$ cat src/rtl/host_cmd_if.sv
// Byte-stream and CPU_top debug-port signals of the host command master.
// master: the command initiator; slave: the UART/CPU side it talks to.
interface host_cmd_if;
  logic [7:0]  rx_data;
  logic        rx_valid;
  logic        rx_ready;
  logic [7:0]  tx_data;
  logic        tx_valid;
  logic        tx_ready;
  logic [1:0]  cmd;
  logic [31:0] addr_in;
  logic [31:0] data_in;
  logic [31:0] data_out;

  modport master (
    input  rx_data, rx_valid, tx_ready, data_out,
    output rx_ready, tx_data, tx_valid, cmd, addr_in, data_in
  );

  modport slave (
    output rx_data, rx_valid, tx_ready, data_out,
    input  rx_ready, tx_data, tx_valid, cmd, addr_in, data_in
  );
endinterface

$ cat src/rtl/host_cmd_master.sv
// Host command initiator: parses opcode/address/data byte frames from the
// UART receiver, issues one-cycle cmd transactions to CPU_top, and returns
// ACK / ERR / read-data bytes on the transmit stream.
module host_cmd_master #(
  parameter int unsigned READ_LAT = 2,
  parameter int unsigned TIMEOUT  = 100000,
  parameter logic [7:0]  ACK_BYTE = 8'h06,
  parameter logic [7:0]  ERR_BYTE = 8'h15
) (
  input logic        clk,
  input logic        reset,
  host_cmd_if.master bus
);
  localparam int TW = $clog2(TIMEOUT + 1);
  localparam int WW = $clog2(READ_LAT + 2);

  typedef enum logic [2:0] {IDLE, ADDR, DATA, ISSUE, WAIT_RD, RESP} state_t;

  state_t        state;
  logic [1:0]    op;         // cmd code latched from the opcode byte
  logic [1:0]    byte_cnt;   // byte lane within the current address/data word
  logic [TW-1:0] to_cnt;     // idle cycles since the last accepted frame byte
  logic [WW-1:0] wait_cnt;   // cycles elapsed since the read issue cycle
  logic [2:0]    resp_left;  // response bytes still to be handed to TX
  logic [31:0]   rsp;        // read data, shifted down one byte per handshake
  logic          rx_hs;
  logic          tx_hs;

  assign rx_hs = bus.rx_valid && bus.rx_ready;
  assign tx_hs = bus.tx_valid && bus.tx_ready;

  // Frame parser, command issue, read wait and response FSM; all outputs registered.
  always_ff @(posedge clk or negedge reset) begin
    if (!reset) begin
      state        <= IDLE;
      op           <= 2'b00;
      byte_cnt     <= 2'd0;
      to_cnt       <= '0;
      wait_cnt     <= '0;
      resp_left    <= 3'd0;
      rsp          <= 32'h0;
      bus.rx_ready <= 1'b1;
      bus.tx_valid <= 1'b0;
      bus.tx_data  <= 8'h00;
      bus.cmd      <= 2'b00;
      bus.addr_in  <= 32'h0;
      bus.data_in  <= 32'h0;
    end else begin
      bus.cmd <= 2'b00;
      unique case (state)
        IDLE: begin
          if (rx_hs) begin
            byte_cnt <= 2'd0;
            to_cnt   <= '0;
            case (bus.rx_data)
              8'h01: begin op <= 2'b01; state <= ADDR; end
              8'h02: begin op <= 2'b10; state <= ADDR; end
              8'h03: begin op <= 2'b11; state <= ADDR; end
              default: begin
                state        <= RESP;
                bus.rx_ready <= 1'b0;
                bus.tx_valid <= 1'b1;
                bus.tx_data  <= ERR_BYTE;
                resp_left    <= 3'd1;
              end
            endcase
          end
        end
        ADDR, DATA: begin
          // An accepted byte always wins over a timeout in the same cycle.
          if (rx_hs) begin
            to_cnt   <= '0;
            byte_cnt <= byte_cnt + 2'd1;
            if (state == ADDR) bus.addr_in[{byte_cnt, 3'b000} +: 8] <= bus.rx_data;
            else               bus.data_in[{byte_cnt, 3'b000} +: 8] <= bus.rx_data;
            if (byte_cnt == 2'd3) begin
              if (state == ADDR && op != 2'b11) begin
                state <= DATA;
              end else begin
                state        <= ISSUE;
                bus.cmd      <= op;
                bus.rx_ready <= 1'b0;
              end
            end
          end else if (to_cnt == TW'(TIMEOUT - 1)) begin
            state  <= IDLE;
            to_cnt <= '0;
          end else begin
            to_cnt <= to_cnt + TW'(1);
          end
        end
        ISSUE: begin
          if (op == 2'b11) begin
            state    <= WAIT_RD;
            wait_cnt <= WW'(1);
          end else begin
            state        <= RESP;
            bus.tx_valid <= 1'b1;
            bus.tx_data  <= ACK_BYTE;
            resp_left    <= 3'd1;
          end
        end
        WAIT_RD: begin
          if (wait_cnt == WW'(READ_LAT)) begin
            rsp          <= bus.data_out;
            bus.tx_data  <= bus.data_out[7:0];
            bus.tx_valid <= 1'b1;
            resp_left    <= 3'd4;
            state        <= RESP;
          end else begin
            wait_cnt <= wait_cnt + WW'(1);
          end
        end
        RESP: begin
          if (tx_hs) begin
            resp_left <= resp_left - 3'd1;
            if (resp_left == 3'd1) begin
              bus.tx_valid <= 1'b0;
              bus.rx_ready <= 1'b1;
              state        <= IDLE;
            end else begin
              bus.tx_data <= rsp[15:8];
              rsp         <= {8'h00, rsp[31:8]};
            end
          end
        end
        default: state <= IDLE;
      endcase
    end
  end
endmodule
$ cat src/flat_wrapper.sv
// flat-port wrapper written by rule: the top's interface ports become plain ports
module host_cmd_master_flat 
#(
  parameter int unsigned READ_LAT = 2,
  parameter int unsigned TIMEOUT  = 100000,
  parameter logic [7:0]  ACK_BYTE = 8'h06,
  parameter logic [7:0]  ERR_BYTE = 8'h15
)
  (clk, reset, bus_rx_data, bus_rx_valid, bus_tx_ready, bus_data_out, bus_rx_ready, bus_tx_data, bus_tx_valid, bus_cmd, bus_addr_in, bus_data_in);
  host_cmd_if bus_i ();
  input logic clk;
  input logic reset;
  input wire logic [$bits(bus_i.rx_data)-1:0] bus_rx_data;
  input wire logic [$bits(bus_i.rx_valid)-1:0] bus_rx_valid;
  input wire logic [$bits(bus_i.tx_ready)-1:0] bus_tx_ready;
  input wire logic [$bits(bus_i.data_out)-1:0] bus_data_out;
  output wire logic [$bits(bus_i.rx_ready)-1:0] bus_rx_ready;
  output wire logic [$bits(bus_i.tx_data)-1:0] bus_tx_data;
  output wire logic [$bits(bus_i.tx_valid)-1:0] bus_tx_valid;
  output wire logic [$bits(bus_i.cmd)-1:0] bus_cmd;
  output wire logic [$bits(bus_i.addr_in)-1:0] bus_addr_in;
  output wire logic [$bits(bus_i.data_in)-1:0] bus_data_in;
  assign bus_i.rx_data = bus_rx_data;
  assign bus_i.rx_valid = bus_rx_valid;
  assign bus_i.tx_ready = bus_tx_ready;
  assign bus_i.data_out = bus_data_out;
  assign bus_rx_ready = bus_i.rx_ready;
  assign bus_tx_data = bus_i.tx_data;
  assign bus_tx_valid = bus_i.tx_valid;
  assign bus_cmd = bus_i.cmd;
  assign bus_addr_in = bus_i.addr_in;
  assign bus_data_in = bus_i.data_in;
  host_cmd_master #(.READ_LAT(READ_LAT), .TIMEOUT(TIMEOUT), .ACK_BYTE(ACK_BYTE), .ERR_BYTE(ERR_BYTE)) u_core (.clk(clk), .reset(reset), .bus(bus_i));
endmodule
$ cat config.mk
export PLATFORM = ihp-sg13g2
export DESIGN_NAME = host_cmd_master_flat
export DESIGN_NICKNAME = d
export VERILOG_FILES = /design/src/rtl/host_cmd_if.sv /design/src/rtl/host_cmd_master.sv /design/src/flat_wrapper.sv
export SDC_FILE = /design/constraint.sdc
export NUM_CORES = 1
export LEC_CHECK = 0
export BUFFER_PORTS_ARGS = -buffer_cell sg13g2_buf_2
export CAP_MARGIN = 20
export CORE_MARGIN = 25
export CORE_UTILIZATION = 55
export CTS_CLUSTER_DIAMETER = 100
export DETAILED_ROUTE_END_ITERATION = 7
export MAX_ROUTING_LAYER = Metal4
export PLACE_DENSITY = 0.92
export SLEW_MARGIN = 20
export SYNTH_ARGS = -nofsm -noshare
export SYNTH_HDL_FRONTEND = slang
export SYNTH_SLANG_ARGS = --single-unit
$ cat constraint.sdc
create_clock -name clk -period 1.75 [get_ports clk]
set_input_delay 0.35 -clock clk [delete_from_list [all_inputs] [get_ports clk]]
set_output_delay 0.35 -clock clk [all_outputs]
set_load 0.05 [all_outputs]
=== Yosys cells after proc, flatten, opt, wreduce, memory -nomap -nowiden ===
Cells that the tools add are included.

* Register bits after elaboration: 137
* Input bits: 44
* Output and inout bits: 76
* Word-level logic and storage cells: 133

* Add/sub/neg operators: 5
* Equal/unequal tests: 28
* Shifts and indexed selects: 2
* Multiplexer cells: 60
* Bitwise gates (word level): 1
* Reductions and logical operators: 24

{| class="wikitable"
|+ Operators with widths
! kind !! count
|-
| 32-bit 2-to-1 mux || 3
|-
| 32-bit bitwise mux || 2
|-
| 32-bit one-hot mux with 2 select lines || 1
|-
| 17-bit 2-to-1 mux || 3
|-
| 8-bit 2-to-1 mux || 6
|-
| 3-bit 2-to-1 mux || 13
|-
| 17-bit one-hot mux with 2 select lines || 1
|-
| 8-bit one-hot mux with 4 select lines || 1
|-
| 8-bit by 7-bit variable shift with 32-bit output (first input constant) || 1
|-
| 8-bit by 7-bit variable part select with 32-bit output || 1
|-
| 17-bit by 1-bit adder with 17-bit output (second input constant) || 1
|-
| 17-bit == test (second input constant) || 1
|-
| 8-bit by 2-bit == test with 1-bit output (second input constant) || 2
|-
| 2-bit 2-to-1 mux || 8
|-
| 1-bit 2-to-1 mux || 15
|-
| 3-bit one-hot mux with 5 select lines || 1
|-
| 3-bit AND reduction || 5
|-
| 2-bit by 1-bit != test with 1-bit output (second input constant) || 7
|-
| 7-bit AND reduction || 2
|-
| 2-bit != test (second input constant) || 6
|-
| 3-bit one-hot mux with 4 select lines || 1
|-
| 6-bit AND reduction || 2
|-
| 8-bit by 1-bit == test with 1-bit output (second input constant) || 1
|-
| 2-bit one-hot mux with 2 select lines || 2
|-
| other kinds (23) || 34
|}

=== Depth between registers and ports, before layout ===
Gate-level depths: netlist (run 1).

* Word-level depth: 6
* Gate-level depth with buffers: 10
* Gate-level depth less buffers: 6

=== Least setup slack after synthesis (run 1) ===
Ideal clock, no wire load.

* Path type: input-to-reg
* Start: input port bus_rx_data[2]
* End: register u_core.bus.tx_data[1] (netlist name)
* Setup time: 118 ps
* Arrival time: 1208 ps
* Data required time: 1632 ps
* Setup slack: 424 ps
* Cell stages on the path: 9
* Buffers on the path: 3
* Cells stage by stage: buf_16 -> or4_1 -> nor3_2 -> o21ai_1 -> nand3_1 -> buf_4 -> a21oi_2 -> buf_8 -> mux2_1

* Cells in the longest elaborated chain, start to end: 4
* Elaborated cells on any way between the ends: 6
* Classes of those cells: eq/ne: 4; reduce/logical: 2

{| class="wikitable"
|+ Ends and longest elaborated chain
! item !! RTL line !! source
|-
| start, declared || flat_wrapper.sv:13 || <nowiki>input wire logic [$bits(bus_i.rx_data)-1:0] bus_rx_data;</nowiki>
|-
| 8-bit by 1-bit == test with 1-bit output or 8-bit by 2-bit == test with 1-bit output (tied branches) || host_cmd_master.sv:55 || <nowiki>case (bus.rx_data)</nowiki>
|-
| 3-bit OR reduction (no line) (*) || - ||
|-
| 2-bit != test (no line) (*) || - ||
|-
| 7-bit AND reduction (no line) (*) || - ||
|}

Every way passes the cells marked *; elsewhere a longest branch is shown, timed or not.
A chain may end at the register's enable or synchronous reset.

=== Worst setup path after layout (run 1) ===
* Start: register u_core.state[1]
* End: register u_core.bus.tx_data[2] (netlist name)

* Cells in the longest elaborated chain, start to end: 3
* Elaborated cells on any way between the ends: 13
* Classes of those cells: eq/ne: 9; mux: 1; reduce/logical: 3

{| class="wikitable"
|+ Ends and longest elaborated chain
! item !! RTL line !! source
|-
| start, declared || host_cmd_master.sv:19 || <nowiki>state_t state;</nowiki>
|-
| start signal, assigned || host_cmd_master.sv:35 || <nowiki>state <= IDLE;</nowiki>
|-
| start signal, assigned || host_cmd_master.sv:56 || <nowiki>8'h01: begin op <= 2'b01; state <= ADDR; end</nowiki>
|-
| start signal, assigned || host_cmd_master.sv:57 || <nowiki>8'h02: begin op <= 2'b10; state <= ADDR; end</nowiki>
|-
| 3-bit == test, or another cell as far along || host_cmd_master.sv:50 || <nowiki>unique case (state)</nowiki>
|-
| 2-bit by 1-bit != test with 1-bit output (no line), or another cell as far along || - ||
|-
| 7-bit AND reduction (no line) || - ||
|}

Several ways; a longest one is shown, not always the timed one.

==> results summary, run 1 <==
The flow ran to the end, but the final reports show violations. The checks that failed: max-fanout violations. The number of rows in the core area is 37.

The highest routed metal layer is Metal4. The flip-flop and latch area came out at 6320 µm². The ratio of final minimum period to clock period came out at 91.82%. For this run, the slowest stage of the critical path takes 310 ps.

Max-cap violations in this run came to 0. The worst setup path is captured at a flip-flop. The number of detailed-route iterations in the first pass came out at 5. The aggregate global-route resource usage is 12.79%.

Counting flops and latches in the post-synthesis netlist gives 129. The DRC violations left is 0. The worst endpoint data arrival time is 1840 ps.

The routed length on Metal3 is 9829 µm. The number of max-fanout violations in the final report is 1. The average detailed-routed wire length per instance came out at 35.50 µm.

The number of buffers created by CTS came out at 49. For the final database, setup skew stands at 12.03 ps. The slowest cell on the critical path is sg13g2_a21oi_2. The count of boundary I/O pins is 120.

The final net count is 770. The maximum root-to-sink buffer count is 3. The launching element type of the critical path is a flip-flop. The number of buffers and inverters on the critical path is 1. The summed instance area of the synthesized netlist came out at 11,340 µm². The sequential area share after synthesis is 55.71%.

The count of endpoints failing hold in the final timing report came out at 0. The actual slew at the worst max-slew pin came out at 337.2 ps. Power spread over the standard cell area amounts to 843.0 nW/µm². Detailed routing placed a total of 1875 µm of wire on Metal4.

The net count after synthesis is 577. CTS built an H-tree with a depth of 5. The horizontal extent of the die came out at 193.6 µm. The required time of the critical path came out at 1990 ps.

By startpoint and endpoint, the worst setup path is classified as flip-flop to flip-flop. The final-report max-slew violation count is 0. The final layout contains routed wiring with a total length of 25,740 µm. The count of antenna-violating nets left after detailed routing is 0. The highest achievable clock rate came out at 622.4 MHz. Using the TritonRoute via totals, the vias-per-cell ratio works out to 6.868.

The number of setup buffers added after CTS is 0. The number of diodes added for antenna fixing came out at 0. The proportion of layout cells with a drive suffix above 1 came out at 27.03%. The height of the die came out at 193.6 µm.

The mean area per synthesized cell is 21.28 µm². The number of cells produced by synthesis is 533. Clock latency on the worst-skew pair, taken at its later pin, is 370 ps. The first global-routing pass estimated 38,310 µm of wire. The distinct cell type count of the synthesized netlist came out at 38. The class of the tightest hold or removal check is input pin to flip-flop.

The clock-pin slew on the worst setup and hold paths came out at 30 ps. The number of port buffers came out at 119. The total area inside the core boundary comes to 20,010 µm². The end of the worst register-to-register path is u_core.bus.tx_data[2].

The minimum clock period is 1607 ps. The number of warnings issued by yosys is 1. Setup slack on the worst reg-to-reg path comes out at 140 ps. The number of inserted filler cells in the final layout came out at 804. The number of vias after detailed routing is 4,979. On the critical path the largest part of the delay comes from compound AO/OA/AOI/OAI gates.

Following the worst setup path forward leads to its endpoint at u_core.bus.tx_data[2]. Summed over all failing endpoints, the final setup total negative slack is 0 ps. In this run the number of cells on the critical path is 6. The TritonCTS sink count came out at 129. Total power for the finished layout comes to 0.01158 W.

Summing all non-filler instances in the final layout gives an area of 13,740 µm². The most used flip-flop cell after synthesis is sg13g2_dfrbpq_1. Leaving out fill and tap cells, the most frequent cell in the layout is sg13g2_dfrbpq_1. In the layout the commonest cells are sg13g2_dfrbpq_1 (129), sg13g2_buf_2 (122), sg13g2_mux2_1 (97). The critical-path maximum fanout is 8.

The die outline area came out at 37,490 µm². Prior to clock tree synthesis, the placed netlist has a worst setup slack of 110.3 ps. Routability-driven placement finished with a final weighted congestion of 0.6616.

The starting utilization of the core area came out at 56.70%. The number of cells on the worst reg-to-reg path is 6. The worst-case setup margin in the final layout came out at 143.2 ps. The number of global-route vias before repair is 4,977. The root buffer cell is sg13g2_buf_8. Setup repair after global routing left no endpoint under its margin. The setup-violating endpoint count in the final report came out at 0.

The maximum number of pins on one net before global-route repair is 17. The signal on the critical path passes through buf_1 -> nor3_1 -> o21ai_1 -> nand3_1 -> a21oi_2 -> mux2_1. The multi-input combinational cell area is 4280 µm².

The relative slew slack is 86.55%. The detailed router's first-iteration violation count is 417. Across the placement rows, the number of tap cells is 0. The count of hold-fix buffers inserted at cts is 0. The placed cell area came out at 12,230 µm². The count of instances resized after the clock tree is built is 0.

The worst-case IR drop observed on VDD is 11.53 mV. The growth of design area from synthesis to finish came out at 21.10%. The most critical setup path has its startpoint at u_core.state[1]. The startpoint of the most critical register-to-register path is u_core.state[1]. TritonCTS built the clock tree. The final HPWL from detailed placement is 17,980 µm. The detailed-routing wirelength on Metal2 is 14,030 µm. The number of antenna violations at the first check in global routing is 0. Global routing finished with a remaining overflow of 0.

Summed over all cells, the static leakage comes to 520.9 nW.
==> through the flow <==
| step | instances | hold WS (ps) | util, % |
|---|---|---|---|
| after floorplan | 533 | 276.4 | - |
| final | 725 | 211.4 | 68.66 |
| after detailed placement | 675 | 301.6 | 61.12 |
| after global placement | 675 | 296.4 | 61.12 |
| after global routing | 725 | 196.3 | 68.66 |
| after CTS | 725 | 191.7 | 68.66 |
==> worst register-to-register path: cells and delay by family (launching register included) <==
kind            cells  stage delay (ps)
compound gates      2              390
simple gates        2              360
flops               1              290
mux                 1              230
buf+inv             1              220
==> flip-flops by register name, summed over array words and instances, names as in the netlist <==
name and flops:
u_core.bus.addr_in 32, u_core.bus.data_in 32, u_core.rsp 24, u_core.to_cnt 17
u_core.bus.tx_data 8, u_core.resp_left 3, u_core.state 3, u_core.bus.cmd 2
u_core.byte_cnt 2, u_core.op 2, u_core.wait_cnt 2, u_core.bus.rx_ready 1
u_core.bus.tx_valid 1
==> per-layer routing <==
metal / track usage, % / vias up
Metal3: 12.59 / 258
Metal2: 24.98 / 2367
Metal4: 0.8637 / 0
Metal1: - / 2354
Metal5: - / -
==> final cells by class <==
| cell class | count | area share, % |
|---|---|---|
| sequential | 129 | 46.00 |
| multi-input combinational | 349 | 31.16 |
| timing repair buffer | 184 | 11.33 |
| clock buffer | 49 | 10.95 |
| inverter | 13 | 0.5151 |
| clock inverter | 1 | 0.03962 |
==> report_power, final <==
part | total [W] | switching (W) | internal, W
combinational | 0.00258 | 0.00148 | 0.00110
clock | 0.00380 | 0.00110 | 0.00270
sequential | 0.00520 | 0.000303 | 0.00490
total | 0.0116 | 0.00288 | 0.00870
==> cells in the mapped netlist, types with 5 or more instances <==
cell type / number / share of area, %
sg13g2_dfrbpq_1: 129 / 56
sg13g2_mux2_1: 97 / 16
sg13g2_nand2_1: 43 / 2.8
sg13g2_o21ai_1: 35 / 2.8
sg13g2_nor2_1: 26 / 1.7
sg13g2_a21o_1: 19 / 2.1
sg13g2_a21oi_1: 17 / 1.4
sg13g2_buf_8: 15 / 3.1
sg13g2_and2_1: 14 / 1.1
sg13g2_buf_2: 14 / 1.1
sg13g2_inv_1: 13 / 0.62
sg13g2_nor3_1: 12 / 0.96
sg13g2_nand2b_1: 10 / 0.80
sg13g2_nand3_1: 10 / 0.80
sg13g2_buf_1: 8 / 0.51
sg13g2_mux2_2: 8 / 1.4
sg13g2_nor4_1: 8 / 0.77
sg13g2_a22oi_1: 5 / 0.48
sg13g2_and3_1: 5 / 0.56
==> worst min path at each step <==
stage | to | depth (start not counted) | start | slack, ps
2_1_floorplan | u_core.bus.cmd[1] | 2 | u_core.op[1] | 280
3_3_place_gp | u_core.op[0] | 2 | u_core.op[0] | 300
3_5_place_dp | u_core.rsp[27] | 1 | u_core.rsp[27] | 300
4_1_cts | u_core.rsp[31] | 3 | bus_data_out[31] | 190
5_1_grt | u_core.rsp[26] | 3 | bus_data_out[26] | 200
6_report | u_core.rsp[31] | 3 | bus_data_out[31] | 210
==> cells by family after synthesis <==
kind of cell / Yosys count / share of synthesized area (%)
compound gates: 82 / 7.532
simple gates: 155 / 12.38
flops: 129 / 55.71
buf+inv: 55 / 6.558
xor+xnor: 7 / 0.8957
mux: 105 / 16.92
Power figures use the tool's default switching activity.
==> run 2: changes to the inputs <==
--- a/config.mk
+++ b/config.mk
@@ -9,6 +9,7 @@
 export CAP_MARGIN = 20
 export CORE_MARGIN = 25
 export CORE_UTILIZATION = 55
+export CTS_BUF_LIST = sg13g2_buf_4
 export CTS_CLUSTER_DIAMETER = 100
 export DETAILED_ROUTE_END_ITERATION = 7
 export MAX_ROUTING_LAYER = Metal4
==> run 2 against run 1 <==
Compared with the run above: core utilization fell by 4.0 points; total power is 18% lower; critical path type unchanged; non-clock buffer count stayed put; the flow still finishes with violations (max-fanout violations); cell count did not move; die area unchanged; via count is 4.1% lower; sequential power hardly changed; clock skew is 3.2 ps higher; clock power decreased by 53%; global-route usage down 1.3 points; critical endpoint unchanged.
==> results summary, run 2 (synthesized netlist as in run 1, its figures left out) <==
The kind of end point of the critical path is a flip-flop. The tap cell count is 0. Once detail routing completed, the nets flagged for antenna violations numbered 0. The flow ran to the end, but the final reports show violations. The number of rows in the core area is 37. Data on the critical path is required at its endpoint by 2000 ps. The Metal2 track demand over resource in global routing is 21.90%. The total area inside the core boundary comes to 20,010 µm². In this run the number of H-tree levels came out at 5.

Summed over all cells, the static leakage comes to 531.2 nW. The overflow left after global routing came out at 0. The placer's final routability congestion estimate is 0.6616. The critical-path maximum fanout is 8.

Once layout is done, the placed cells without fillers occupy 12,940 µm². The number of max-cap violations is 0. The floorplan step set the die height to 193.6 µm. The actual slew at the worst max-slew pin is 307.9 ps.

The startpoint identified for the worst hold timing path is bus_data_out[31]. The ratio of final minimum period to clock period is 88.31%. The power per unit of standard cell area came out at 730.2 nW/µm². The count of hold-fix buffers inserted at cts came out at 0. The final worst clock skew is 15.28 ps.

The layer flagged by global routing as most heavily used is Metal2. Subtracting the final worst setup slack from the clock period gives 1545 ps. The number of vias after detailed routing came out at 4,775. The checks that failed: max-fanout violations. The maximum resistive drop on vdd is 9.315 mV. The number of global-route vias before repair came out at 4,814.

The path class of the tightest hold or removal check is input pin to flip-flop. The worst endpoint data arrival time came out at 1800 ps. Cells with a size suffix above 1 make up 27.03% of the layout.

0 antenna diodes ended up in the layout. Entering global routing, the biggest net connects 17 pins. The starting utilization of the core area is 56.70%.

The clock-pin slew on the worst setup and hold paths came out at 40 ps. Prior to clock tree synthesis, the placed netlist has a worst setup slack of 110.3 ps. The horizontal extent of the die came out at 193.6 µm. The HPWL after detailed placement is 17,980 µm. The total power after layout is 0.009452 W.

The worst setup path category is flip-flop to flip-flop. Setup repair after global routing left no endpoint under its margin. The critical path launch point is u_core.state[1].

The setup-violating endpoint count in the final report came out at 0. The number of max-fanout violations in the final report is 1. The TritonCTS sink count came out at 129. The number of port buffers is 119. The first-pass GRT wire length is 35,070 µm.

The total negative setup slack is 0 ps. The final net count came out at 770. The total length of routed wires is 23,210 µm. The Metal4 track utilization from global routing is 0.1200%. In this design, the largest share of critical-path delay is due to compound AO/OA/AOI/OAI gates.

The slowest stage of the critical path is the sg13g2_a21oi_2 cell. The number of detailed-route iterations in the first pass is 4. Traced cell by cell, the critical path runs through buf_1 -> nor3_1 -> o21ai_1 -> nand3_1 -> a21oi_2 -> mux2_1.

The worst path buffer plus inverter count is 1. The vias per cell came out at 6.586. The post-layout utilization of the core is 64.70%. The aggregate global-route resource usage is 11.48%.

Compared with the post-synthesis result, the final layout area differs by 14.11%. The later pin in the worst-skew pair is clocked with a latency of 390 ps. The die covers 37,490 µm². Once the clock tree was built, the setup fixing pass inserted 0 buffers.

The number of buffers created by CTS is 49. The count of endpoints failing hold in the final timing report is 0. The Metal3 layer usage reported by global route is 12.22%. The detailed router's first-iteration violation count is 277. The average detailed-routed wire length per instance is 32.01 µm. Leaving out fill and tap cells, the most frequent cell in the layout is sg13g2_dfrbpq_1. The highest achievable clock rate is 647.0 MHz. The count of instances resized after the clock tree is built is 0. The relative slew slack came out at 87.72%. The clock tree from TritonCTS is built. The delay of the slowest cell on the worst path is 310 ps. The placed cell area is 12,230 µm².

The root buffer cell is sg13g2_buf_4. The final-report max-slew violation count is 0. The worst register-to-register path begins at u_core.state[1]. After layout, the worst setup slack is 204.5 ps. After detailed routing, the number of remaining DRC violations is 0. In the layout the commonest cells are sg13g2_dfrbpq_1 (129), sg13g2_buf_2 (122), sg13g2_mux2_1 (97). The count of boundary I/O pins is 120. The maximum root-to-sink buffer count came out at 3.

The largest registers in the layout are u_core.bus.addr_in: 32 flops, u_core.bus.data_in: 32 flops, u_core.rsp: 24 flops. The launching element type of the critical path is a flip-flop. The number of antenna violations at the first check in global routing came to 0.
==> run 2: final cells by class <==
cell class | instances | area [µm²]
fillers | 919 | 7062
flip-flops and latches | 129 | 6320
multi-input cells | 349 | 4280
repair buffers | 184 | 1557
clock buffers | 49 | 711.2
inverters | 13 | 70.76
clock inverters | 1 | 5.443
==> run 2: worst register-to-register path: cells and delay by family (launching register included) <==
kind,cells,stage delay [ps]
compound gates,2,390
simple gates,2,350
mux,1,230
buf+inv,1,200
flops,1,270
==> run 2: metrics by stage <==
stage	cells	hold WS, ps
global route	725	157.2
detailed placement	675	301.6
finish	725	187.9
floorplan	533	276.4
CTS	725	171.4
global placement	675	296.4
==> run 2: worst paths after layout <==
path / end / depth (start not counted) / slack [ps]
max reg2reg: u_core.bus.tx_data[2] / 6 / 200
max: u_core.bus.tx_data[2] / 6 / 200
min reg2reg: u_core.rsp[27] / 1 / 310
min in group asynchronous: u_core.bus.data_in[30] / 1 / 210
min: u_core.rsp[31] / 3 / 190
max in group asynchronous: u_core.rsp[17] / 3 / 990
==> run 2: power by group <==
| part | switching [W] | internal [W] |
|---|---|---|
| clock | 0.000768 | 0.00102 |
| combinational | 0.00140 | 0.00110 |
| sequential | 0.000285 | 0.00488 |
==> run 2: metal layers <==
| layer | vias up | routed length, µm |
|---|---|---|
| Metal5 | - | 0 |
| Metal4 | 0 | 956 |
| Metal3 | 180 | 9417 |
| Metal2 | 2255 | 12830 |
| Metal1 | 2340 | - |
==> run 3: changes to the inputs <==
--- a/config.mk
+++ b/config.mk
@@ -7,13 +7,13 @@
 export LEC_CHECK = 0
 export BUFFER_PORTS_ARGS = -buffer_cell sg13g2_buf_2
 export CAP_MARGIN = 20
-export CORE_MARGIN = 25
-export CORE_UTILIZATION = 55
+export CORE_UTILIZATION = 30
 export CTS_BUF_LIST = sg13g2_buf_4
 export CTS_CLUSTER_DIAMETER = 100
 export DETAILED_ROUTE_END_ITERATION = 7
+export GPL_ROUTABILITY_DRIVEN = 1
 export MAX_ROUTING_LAYER = Metal4
-export PLACE_DENSITY = 0.92
+export PLACE_DENSITY = 0.6
 export SLEW_MARGIN = 20
 export SYNTH_ARGS = -nofsm -noshare
 export SYNTH_HDL_FRONTEND = slang
==> run 3 against run 2 <==
Compared with the run above: the flow still finishes with violations (max-fanout violations); combinational power barely moved; setup slack improved by 64 ps; total power about the same; sequential power is essentially flat; sequential share of layout area shrank 0.38 points; count of clock-buffer cells in the layout unchanged; core utilization down 30 points; non-clock buffer count rose by 6; clock skew fell by 4.8 ps; clock power about the same; die area up 40%; critical path type unchanged; largest power group unchanged; highest routed layer unchanged.
==> results summary, run 3 (synthesized netlist as in run 1, its figures left out) <==
The flow ran to the end, but the final reports show violations. The final reports fail on max-fanout violations. The switching power is 0.002410 W.

Entering global routing, the biggest net connects 17 pins. The horizontal extent of the die came out at 229.5 µm. The maximum root-to-sink buffer count is 3. The aggregate global-route resource usage is 7.858%. The proportion of layout cells with a drive suffix above 1 is 27.91%. The placer's final routability congestion estimate came out at 0.6862. The worst hold path depth is 3. Dividing the detail-routed wire length by the instance count gives 30.56 µm. The worst setup path category is flip-flop to flip-flop. The first-pass GRT wire length is 33,740 µm. Summed over all failing endpoints, the final setup total negative slack is 0 ps.

The ratio of final minimum period to clock period is 84.65%. The endpoint identified for the worst register-to-register timing path is u_core.to_cnt[16]. In this run the register-to-register setup slack is 270 ps.

The total length of routed wires is 22,340 µm. The slowest cell on the critical path is sg13g2_dfrbpq_1. The count of antenna-violating nets left after detailed routing came out at 0. The worst setup path is launched from a flip-flop. The first TritonRoute pass finished after 4 iterations.

In the final layout, the registers with the most flip-flops are u_core.bus.addr_in: 32 flops, u_core.bus.data_in: 32 flops, u_core.rsp: 24 flops. The count of boundary I/O pins is 120. The largest delay contributor family on the critical path is simple AND/OR/NAND/NOR gates. The worst path buffer plus inverter count is 1. Headroom to the max-slew limit came out at 89.63%. The internal cell power is 0.007043 W. Setup repair after global routing left no endpoint under its margin. The count of endpoints failing hold in the final timing report is 0. The number of vias after detailed routing is 4,439. The number of cells on the worst reg-to-reg path came out at 7. TritonCTS built the clock tree. The setup-violating endpoint count in the final report came out at 0. Between clock sinks in the finished design, the worst skew comes to 10.48 ps. The overflow left after global routing came out at 0. The number of setup buffers added after CTS came out at 0. The number of max-cap violations came out at 0. The hold path startpoint is bus_data_out[25]. The die covers 52,650 µm². The height of the die is 229.5 µm. The initial utilization of the core area, before any placement, comes to 30.34%. The detailed router finished its first iteration with 213 violations. The worst hold slack after final layout came out at 191.7 ps. The number of max-fanout violations in the final report came out at 1. Along the worst path, the maximum fanout reaches 8. Registers are responsible for 54.7% of the overall power.

The worst hold path terminates at u_core.rsp[25]. The final net count came out at 776. The vias per cell is 6.073.

The clock share of power is 18.9%. The worst endpoint data arrival time is 1740 ps. The final HPWL from detailed placement is 17,210 µm. The total number of H-tree levels is 5.

The TritonCTS sink count is 129. After floorplanning, the core was divided into 51 placement rows. Traced cell by cell, the critical path runs through nor2b_2 -> nor2_1 -> nor3_2 -> nand2_2 -> buf_1 -> nor4_1 -> a21o_1.

In this run the number of cells on the critical path is 7. The detailed-routing wirelength on Metal2 is 12,000 µm. Combinational logic burns 26.4% of the power. The later-pin clock latency in the skew report came out at 380 ps.

The DRC violations left is 0. The growth of design area from synthesis to finish is 15.00%. The worst setup path is captured at a flip-flop. The number of inserted filler cells in the final layout came out at 2,382.

The number of diodes added for antenna fixing came out at 0. In this run the critical register-to-register path is launched from u_core.state[0]. Leaving out fill and tap cells, the most frequent cell in the layout is sg13g2_dfrbpq_1. The power per unit of standard cell area came out at 724.8 nW/µm².

The minimum clock period is 1481 ps. The path class of the tightest hold or removal check is input pin to flip-flop. The number of buffers created by CTS came out at 49. The Metal4 layer wire length in the routed design came out at 398 µm. The delay of the slowest cell on the worst path came out at 280 ps.

The count of buffers added on input and output ports is 119. The number of antenna violations at the first check in global routing came out at 0. CTS placed an instance of sg13g2_buf_4 at the clock tree root.

The top cell types in the final layout, fill and taps aside, are sg13g2_dfrbpq_1 (129), sg13g2_buf_2 (127), sg13g2_mux2_1 (97). The number of global-route vias before repair is 4,809. In this run, post-CTS repair resized a total of 0 instances. The final-report max-slew violation count came out at 0. In the detailed route, the total length drawn on Metal3 is 9941 µm. The multi-input combinational cell area came out at 4280 µm². The actual slew at the worst max-slew pin is 260.1 ps. The count of hold-fix buffers inserted at cts is 0. The highest achievable clock rate came out at 675.0 MHz.

The switching share of power came out at 25.49%. The leakage power total is 1591 nW. The worst-case IR drop observed on VDD is 6.236 mV. The sequential cells in the finished layout cover a total of 6320 µm². The total area inside the core boundary comes to 37,380 µm². The required time of the critical path is 2010 ps. Tap insertion was completed with 0 tapcells. The clock-pin slew on the worst setup and hold paths is 40 ps.
-- run 3: changes by cell type in the layout (fill, tap and decap cells not counted), sizes merged --
cell / change
buf: +6
-- run 3: power groups by stage --
stage          combinational (W)  clock (W)  sequential, W
4_1_cts                  0.00251    0.00182        0.00518
3_3_place_gp             0.00249          0        0.00521
5_1_grt                  0.00273    0.00196        0.00523
3_5_place_dp             0.00251          0        0.00522
6_report                 0.00250    0.00179        0.00517
2_1_floorplan            0.00178          0        0.00545
-- run 3: worst reg2reg max path, stage delays in order (launching register included) --
cell	delay [ps]
sg13g2_dfrbpq_1	280
sg13g2_nor2b_2	230
sg13g2_nor2_1	100
sg13g2_nor3_2	150
sg13g2_nand2_2	150
sg13g2_buf_1	170
sg13g2_nor4_1	170
sg13g2_a21o_1	110
-- run 3: how the worst max path moves through the flow --
stage | startpoint | endpoint
after global routing | u_core.state[0] | u_core.to_cnt[16]
after floorplan | bus_rx_data[2] | u_core.bus.tx_data[1]
after global placement | bus_rx_data[1] | u_core.bus.tx_data[3]
after detailed placement | bus_rx_data[1] | u_core.bus.tx_data[1]
final | u_core.state[0] | u_core.to_cnt[16]
after CTS | u_core.state[1] | u_core.bus.tx_data[3]
-- run 3: metal layers --
layer	GRT usage, %	vias up	share of wire (%)
Metal1	-	2366	-
Metal2	13.63	2035	54
Metal3	9.275	38	45
Metal4	0.2905	0	1.8
Metal5	-	-	0
-- run 3: metrics by stage --
stage                     instances  utilization (%)  instance area, µm²  power [W]  setup WS [ps]
after floorplan                 533                -               11340   0.007224          424.1
after global placement          681            32.98               12330   0.007701          268.8
after detailed placement        681            32.98               12330   0.007736          230.4
after CTS                       731            34.90               13050   0.009510          261.8
after global routing            731            34.90               13050   0.009921          115.0
final                           731            34.90               13050   0.009455          268.6
-- run 3: area by class of cell --
cell class / count / share of cell area [%]
timing repair buffer: 190 / 12.71
clock buffer: 49 / 5.452
clock inverter: 1 / 0.04172
multi-input combinational: 349 / 32.81
sequential: 129 / 48.44
inverter: 13 / 0.5424
